===== config.mk =====
export PLATFORM = ihp-sg13g2
export DESIGN_NAME = instruction_fetch
export DESIGN_NICKNAME = d
export VERILOG_FILES = /design/src/rtl/instruction_fetch_pkg.sv /design/src/rtl/instruction_fetch_pc_counter.sv /design/src/rtl/instruction_fetch.sv
export SDC_FILE = /design/constraint.sdc
export NUM_CORES = 1
export LEC_CHECK = 0
export ABC_CLOCK_PERIOD_IN_PS = 1610
export BUFFER_PORTS_ARGS = -buffer_cell sg13g2_buf_2
export CAP_MARGIN = 0
export CORE_ASPECT_RATIO = 0.75
export CORE_MARGIN = 35
export CORE_UTILIZATION = 25
export DETAILED_ROUTE_END_ITERATION = 10
export HOLD_SLACK_MARGIN = 0.1
export SYNTH_ARGS = -nofsm -noshare
export SYNTH_HDL_FRONTEND = slang
export SYNTH_HIERARCHICAL = 1
export SYNTH_SLANG_ARGS = --single-unit

===== constraint.sdc =====
create_clock -name clk -period 1.61 [get_ports clk]
set_clock_uncertainty 0.15 [all_clocks]
set_input_delay 0.0805 -clock clk [delete_from_list [all_inputs] [get_ports clk]]
set_output_delay 0.0805 -clock clk [all_outputs]
set_load 0.02 [all_outputs]

===== src/rtl/instruction_fetch_pkg.sv =====
// Shared definitions for the instruction fetch unit.
// Contents:
//   fetch_state_e - fetch FSM states (idle, three byte fetches, hold)
//   BYTE_WIDTH    - width of one program-memory byte
//   INSTR_WIDTH   - width of a full instruction {opcode, operando1, operando2}
//   pack_instr    - builds the instruction word in the order the instruction register expects
package instruction_fetch_pkg;

  localparam int unsigned BYTE_WIDTH  = 8;
  localparam int unsigned INSTR_WIDTH = 3 * BYTE_WIDTH;

  typedef enum logic [2:0] {
    StIdle,
    StFetchOp,
    StFetchA,
    StFetchB,
    StHold
  } fetch_state_e;

  function automatic logic [INSTR_WIDTH-1:0] pack_instr(
    input logic [BYTE_WIDTH-1:0] op,
    input logic [BYTE_WIDTH-1:0] a,
    input logic [BYTE_WIDTH-1:0] b
  );
    return {op, a, b};
  endfunction

endpackage


===== src/rtl/instruction_fetch_pc_counter.sv =====
// Program counter for the fetch unit.
// Ports:
//   clk, rst  - clock and asynchronous active-high reset (loads RESET_PC)
//   inc       - advance by one byte, wrapping modulo 2^ADDR_WIDTH
//   load      - load load_addr (jump); takes priority over inc
//   load_addr - jump target
//   pc        - current program counter
module pc_counter #(
  parameter int unsigned                ADDR_WIDTH = 8,
  parameter logic [ADDR_WIDTH-1:0]      RESET_PC   = '0
) (
  input  logic                  clk,
  input  logic                  rst,
  input  logic                  inc,
  input  logic                  load,
  input  logic [ADDR_WIDTH-1:0] load_addr,
  output logic [ADDR_WIDTH-1:0] pc
);

  logic [ADDR_WIDTH-1:0] pc_q, pc_d;

  always_comb begin
    pc_d = pc_q;
    if (load) begin
      pc_d = load_addr;
    end else if (inc) begin
      // Natural overflow of the ADDR_WIDTH-bit sum gives the wrap to 0.
      pc_d = pc_q + {{(ADDR_WIDTH-1){1'b0}}, 1'b1};
    end
  end

  always_ff @(posedge clk or posedge rst) begin
    if (rst) begin
      pc_q <= RESET_PC;
    end else begin
      pc_q <= pc_d;
    end
  end

  assign pc = pc_q;

endmodule


===== src/rtl/instruction_fetch.sv =====
// Sequential three-byte instruction fetch from a byte-wide program memory.
// Ports:
//   clk, rst              - clock and asynchronous active-high reset
//   mem_addr, mem_rd      - read request to program memory (address = pc)
//   mem_data, mem_ready   - read data and completion strobe
//   opcode, operando1,
//   operando2             - fetched instruction bytes, each updated only by its own read
//   instr_valid           - a complete instruction is being presented
//   instr_ack             - consumer accepts the presented instruction
//   jump_en, jump_addr    - redirect applied only when the instruction is accepted
//   pc                    - address of the next byte to fetch
module instruction_fetch
  import instruction_fetch_pkg::*;
#(
  parameter int unsigned           ADDR_WIDTH = 8,
  parameter logic [ADDR_WIDTH-1:0] RESET_PC   = '0
) (
  input  logic                  clk,
  input  logic                  rst,
  output logic [ADDR_WIDTH-1:0] mem_addr,
  output logic                  mem_rd,
  input  logic [BYTE_WIDTH-1:0] mem_data,
  input  logic                  mem_ready,
  output logic [BYTE_WIDTH-1:0] opcode,
  output logic [BYTE_WIDTH-1:0] operando1,
  output logic [BYTE_WIDTH-1:0] operando2,
  output logic                  instr_valid,
  input  logic                  instr_ack,
  input  logic                  jump_en,
  input  logic [ADDR_WIDTH-1:0] jump_addr,
  output logic [ADDR_WIDTH-1:0] pc
);

  fetch_state_e state_q, state_d;

  logic [BYTE_WIDTH-1:0] opcode_q, operando1_q, operando2_q;
  logic                  rd_done;
  logic                  accept;

  // A byte read completes only while a request is actually outstanding.
  assign rd_done = mem_rd & mem_ready;
  assign accept  = (state_q == StHold) & instr_ack;

  pc_counter #(
    .ADDR_WIDTH (ADDR_WIDTH),
    .RESET_PC   (RESET_PC)
  ) u_pc_counter (
    .clk       (clk),
    .rst       (rst),
    .inc       (rd_done),
    .load      (accept & jump_en),
    .load_addr (jump_addr),
    .pc        (pc)
  );

  // State register
  always_ff @(posedge clk or posedge rst) begin
    if (rst) begin
      state_q <= StIdle;
    end else begin
      state_q <= state_d;
    end
  end

  // Next-state logic
  always_comb begin
    state_d = state_q;
    case (state_q)
      StIdle:    state_d = StFetchOp;
      StFetchOp: if (mem_ready) state_d = StFetchA;
      StFetchA:  if (mem_ready) state_d = StFetchB;
      StFetchB:  if (mem_ready) state_d = StHold;
      StHold:    if (instr_ack) state_d = StFetchOp;
      default:   state_d = StIdle;
    endcase
  end

  // Moore outputs
  always_comb begin
    mem_rd      = 1'b0;
    instr_valid = 1'b0;
    case (state_q)
      StFetchOp, StFetchA, StFetchB: mem_rd      = 1'b1;
      StHold:                        instr_valid = 1'b1;
      default: ;
    endcase
  end

  assign mem_addr = pc;

  // Byte registers are not cleared between instructions.
  always_ff @(posedge clk or posedge rst) begin
    if (rst) begin
      opcode_q    <= '0;
      operando1_q <= '0;
      operando2_q <= '0;
    end else if (mem_ready) begin
      case (state_q)
        StFetchOp: opcode_q    <= mem_data;
        StFetchA:  operando1_q <= mem_data;
        StFetchB:  operando2_q <= mem_data;
        default: ;
      endcase
    end
  end

  assign opcode    = opcode_q;
  assign operando1 = operando1_q;
  assign operando2 = operando2_q;

endmodule


==> flow_summary.ini, run 1 <==
[logic_synthesis]
synth_area_per_cell_um2 = 21.5
syn_nets = 154
ys_ff_latch = 35
synthFlopType = dfrbpq_1
yosys_warnings = 4
syn_area_um2 = 2860
synth_cell_types = 22
syn_inst = 133
synth-seq-area-share_pct = 60.0

[die]
rows = 23
start_util_pct = 26.6
ios = 63
dieWidth_um = 193
coreArea_um2 = 10700
die_h_um = 163
num_tap_cells = 0
die_area_um2 = 31500

[routing]
drtIter0Drc = 49
finalWirelength_um = 7310
via_per_inst = 5.43
antenna_left = 0
drt-wirelength-per-cell_um = 32.2
first_pass_iters = 4
drc = 0
vias = 1233

[pwr]
p_leak_nw = 451
peakVddDrop_uv = 8150
power_density_nw_per_um2 = 935

[clocking]
numCtsBuffers = 9
cts-resized-gates = 0
clock_sinks = 35
cts_tree = done
cts_root_buf = buf_4
htree_levels = 3
cts_buffer_depth = 2
clk_pin_slew_ns = 0.04
clock_latency_ns = 0.23

[global_route]
grt_pass1_wl_um = 10300
grt-ovfl-total = 0
grt_pass1_vias = 1297
grt.metal3_usage_pct = 4.65
grtUsagemetal4_pct = 0
antenna_found_initial = 0
groute.usage.overall_pct = 3.22
grt_max_degree = 9
grt_use_metal2_pct = 8.62
busiest_layer = Metal2

[sta]
post-route-min-period_ns = 1.47
rsz0062_at_grt = no
worst_pin_slew_ns = 0.276
drv_fanout = 0
setup_viol = 0
relSlewSlack_pct = 89.0
final-max-slew-violation-count = 0
fin_tns_setup_ns = 0
period_share_pct = 91.1
finalHoldViolations = 0
fmax_ghz = 0.682

[worst_setup_path]
worstPathArrival_ns = 1.43
start_kind = flop
cp-end-kind = flop
crit_required_ns = 1.57
path_max_fanout = 6
critPathKind = flop to flop

[placed_design]
gp_congestion = 0.502
dp_hpwl_um = 5740
port_buffers = 62

[layout]
syn_to_final_growth_pct = 36.4
drive_above_1_share_pct = 33.5
antenna_cells = 0
utilization_pct = 36.4
fillers = 685
fin_nets = 245

[run_status]
status = completed

[min_path]
hp-class = flop to flop

[flow_run]
maxCapViolCount = 0
logic make-up after synthesis:
| group | Yosys count | synth area share, % |
|---|---|---|
| AND/OR/NAND/NOR | 42 | 14.0 |
| flip-flops | 35 | 60.0 |
| multiplexers | 24 | 15.2 |
| buffers and inverters | 16 | 4.44 |
| AO/OA/AOI/OAI | 11 | 3.81 |
| XOR/XNOR | 5 | 2.54 |
synth_stat cells, drive strengths merged, types with 2 or more instances:
cell type	count	area, um2
dfrbpq	35	1710
mux2	24	435
buf	12	105
nand2	11	79.8
o21ai	8	72.6
nand3	6	54.4
nor2	6	50.8
nor2b	6	54.4
inv	4	21.8
nand4	4	43.5
or4	4	58.1
xor2	3	43.5
a21o	2	25.4
nand3b	2	25.4
xnor2	2	29.0
worst max-delay path: stages, from the launching register on:
cell	delay, ns
dfrbpq_1	0.21
nor2_1	0.13
and2_1	0.16
and3_1	0.20
nand2_1	0.07
dlygate4sd3_1	0.39
nand3_1	0.04
power breakdown:
group / total (W) / internal, W / switching (W)
clock network: 0.000420 / 0.000214 / 0.000206
registers: 0.00196 / 0.00176 / 0.000206
logic: 0.00126 / 0.000603 / 0.000659
total: 0.00365 / 0.00258 / 0.00107
layout make-up:
cell class | instances | area [um2] | area share [%]
Sequential cell | 35 | 1710 | 44.0
Multi-Input combinational cell | 82 | 1020 | 26.1
Timing Repair Buffer | 92 | 989 | 25.4
Clock buffer | 9 | 131 | 3.35
Clock inverter | 5 | 27.2 | 0.698
Inverter | 4 | 21.8 | 0.558
metal layers:
metal   routed length [um]  share of wire, %  vias up
Metal3                2820                39       14
Metal4                 108               1.5        0
Metal5                   0                 0        -
Metal2                4380                60      550
Metal1                   -                 -      669
placed cells by master (no fill, tap or decap):
cell type / synthesis / layout
a22oi_1: 1 / 1
xor2_1: 3 / 3
nand3_1: 6 / 6
o21ai_1: 8 / 8
mux2_1: 24 / 24
or4_1: 4 / 4
xnor2_1: 2 / 2
nor2_2: 2 / 2
or2_2: 1 / 1
dlygate4sd3_1: 0 / 22
inv_1: 4 / 9
nor2b_1: 6 / 6
nand3b_1: 2 / 2
dfrbpq_1: 35 / 35
nand4_1: 4 / 4
nand2_1: 11 / 11
and3_1: 1 / 1
buf_4: 2 / 10
buf_2: 2 / 63
buf_1: 8 / 6
and2_1: 1 / 1
nor2_1: 4 / 4
a21o_1: 2 / 2
worst paths after layout:
check,startpoint,endpoint,slack (ns),cells past startpoint
min,operando2[7]$_DFFE_PP0P_,operando2[7]$_DFFE_PP0P_,0.17,1
max reg2reg,state_q[0]$_DFFE_PP0P_,u_pc_counter/pc[7]$_DFFE_PP0P_,0.14,6
max,state_q[0]$_DFFE_PP0P_,u_pc_counter/pc[7]$_DFFE_PP0P_,0.14,6
max in group asynchronous,rst,operando1[1]$_DFFE_PP0P_,0.55,4
min reg2reg,operando2[7]$_DFFE_PP0P_,operando2[7]$_DFFE_PP0P_,0.17,1
min in group asynchronous,rst,u_pc_counter/pc[4]$_DFFE_PP0P_,0.47,3
through the flow:
step	area [um2]	hold slack (ns)	total power, W	instances	setup slack [ns]
6_report	3900	0.170	0.00365	227	0.144
5_1_grt	3900	0.178	0.00385	227	0.0686
4_1_cts	3880	0.171	0.00371	226	0.0682
3_5_place_dp	3370	0.0998	0.00324	190	0.160
3_3_place_gp	3370	0.0966	0.00323	190	0.238
2_1_floorplan	2860	0.0299	0.00270	133	0.392
sequential cells by signal, summed over array words and instances (netlist names):
name,count
operando2,8
operando1,8
state_q,3
u_pc_counter/pc,8
opcode,8
timing repair:
item,in CTS,in global routing
hold endpoints to repair,43,0
setup buffers,0,1
setup endpoints to repair,0,4
hold buffers,22,0
Note: power is estimated with default switching activity, not from simulation.
==> run 2: changes to the inputs <==
ABC_CLOCK_PERIOD_IN_PS = 1400   (was 1610)
clock period = 1.4 ns   (was 1.61 ns; I/O delays follow)
==> run 2 against run 1 <==
Compared with the run above:
- power rose by 16%
- critical path type is now primary input to flop
- utilization rose by 0.44 points
- largest cell class unchanged
- sequential power rose by 15%
- register-to-register slack barely moved
- hold slack got worse by 0.0060 ns
- via count rose by 1.7%
- global-route usage barely moved
- first-iteration DRC count rose by 65%
- cell count rose by 1.8%
- clock power rose by 18%
- non-clock buffer count rose by 4
==> flow_summary.ini, run 2 (same netlist as run 1, synthesis figures left out) <==
[clocking]
clock_latency_ns = 0.22
numCtsBuffers = 9
cts_setup_buffers = 0
htree_levels = 3
clk_pin_slew_ns = 0.04
cts_root_buf = buf_4
cts_tree = done
cts_buffer_depth = 2
clock_sinks = 35

[layout]
seqCellArea_um2 = 1710
final_common_cell = buf_2
utilization_pct = 36.8
multi_input_area_um2 = 1020
layout_common_cells = buf_2, dfrbpq_1, mux2_1
final_cell_count_no_fill = 231
fin_nets = 249
syn_to_final_growth_pct = 38.1
drive_above_1_share_pct = 35.5
antenna_cells = 0
fillers = 682

[min_path]
hold_depth = 1
hp-class = flop to flop

[global_route]
grt-ovfl-total = 0
grt_max_degree = 9
grt_pass1_vias = 1338
grt_pass1_wl_um = 10500
groute.usage.overall_pct = 3.17
antenna_found_initial = 0

[worst_setup_path]
cp-end-kind = flop
crit_required_ns = 1.35
critPathKind = primary input to flop
start_kind = primary input
worstPathArrival_ns = 1.29
ff2ff_path_depth = 6
path_max_fanout = 4

[placed_design]
gp_congestion = 0.505
dp.cells = 197
dp_hpwl_um = 5880
port_buffers = 62

[routing]
drt-wirelength-per-cell_um = 31.8
first_pass_iters = 4
finalWirelength_um = 7340
drc = 0
via_per_inst = 5.43
vias = 1254
antenna_left = 0
drtIter0Drc = 81

[sta]
rsz0062_at_grt = no
period_share_pct = 95.7
fin_tns_setup_ns = 0
fmax_ghz = 0.747
setup_viol = 0
worst_pin_slew_ns = 0.254
final-max-slew-violation-count = 0
holdWs_ns = 0.164
relSlewSlack_pct = 89.9
drv_fanout = 0
finalHoldViolations = 0
post-route-min-period_ns = 1.34

[pwr]
seq_power_share_pct = 53.6
switchingPower_w = 0.00124
combPwrFrac_pct = 34.7
p_leak_nw = 450
peakVddDrop_uv = 6740
power_density_nw_per_um2 = 1070
p_sw_share_pct = 29.3
p_int_w = 0.00298
p_clk_share_pct = 11.7

[die]
rows = 23
ios = 63
num_tap_cells = 0
die_area_um2 = 31500
coreArea_um2 = 10700
dieWidth_um = 193
start_util_pct = 26.6
die_h_um = 163

[run_status]
status = completed

[flow_run]
maxCapViolCount = 0
[run 2: layout make-up]
| type | instances | share of cell area (%) |
|---|---|---|
| Clock buffer | 9 | 3.31 |
| Clock inverter | 5 | 0.690 |
| Inverter | 4 | 0.552 |
| Multi-Input combinational cell | 82 | 25.8 |
| Sequential cell | 35 | 43.4 |
| Timing Repair Buffer | 96 | 26.2 |
[run 2: metrics by stage]
step                area (um2)  total power [W]  setup slack [ns]
floorplan                 2860          0.00310             0.182
global placement          3460          0.00374             0.185
detailed placement        3460          0.00376             0.131
CTS                       3940          0.00430            0.0282
global route              3950          0.00447            0.0173
finish                    3950          0.00422            0.0605
[run 2: worst paths after layout]
check	start	endpoint	slack (ns)
max	mem_ready	u_pc_counter/pc[3]$_DFFE_PP0P_	0.06
min	state_q[2]$_DFFE_PP0P_	state_q[1]$_DFFE_PP0P_	0.16
max reg2reg	state_q[0]$_DFFE_PP0P_	u_pc_counter/pc[5]$_DFFE_PP0P_	0.15
min reg2reg	state_q[2]$_DFFE_PP0P_	state_q[1]$_DFFE_PP0P_	0.16
max in group asynchronous	rst	operando1[0]$_DFFE_PP0P_	0.34
min in group asynchronous	rst	state_q[1]$_DFFE_PP0P_	0.39
[run 2: routing by layer]
layer	vias to the layer above	routed length, um	track usage, %
Metal1	678	-	-
Metal4	0	167	0
Metal3	19	2830	4.54
Metal5	-	0	0
Metal2	557	4340	8.55
[run 2: what timing repair did]
action / CTS / global route
setup endpoints to repair: 0 / 4
hold buffers: 20 / 0
gates resized for setup: 0 / 2
endpoints found under the hold margin: 46 / 0
[run 2: critical path, stage by stage]
cell           delay, ns
dlygate4sd3_1       0.35
buf_2               0.09
nor2b_1             0.15
nor2b_2             0.16
buf_1               0.11
nand4_1             0.14
xor2_1              0.13
o21ai_1             0.08
[run 2: power by group through the flow]
stage | Clock, W | Combinational (W) | Sequential (W)
floorplan | 0 | 0.000627 | 0.00248
global placement | 0 | 0.00147 | 0.00227
detailed placement | 0 | 0.00147 | 0.00229
CTS | 0.000512 | 0.00152 | 0.00227
global route | 0.000559 | 0.00160 | 0.00231
finish | 0.000494 | 0.00146 | 0.00226
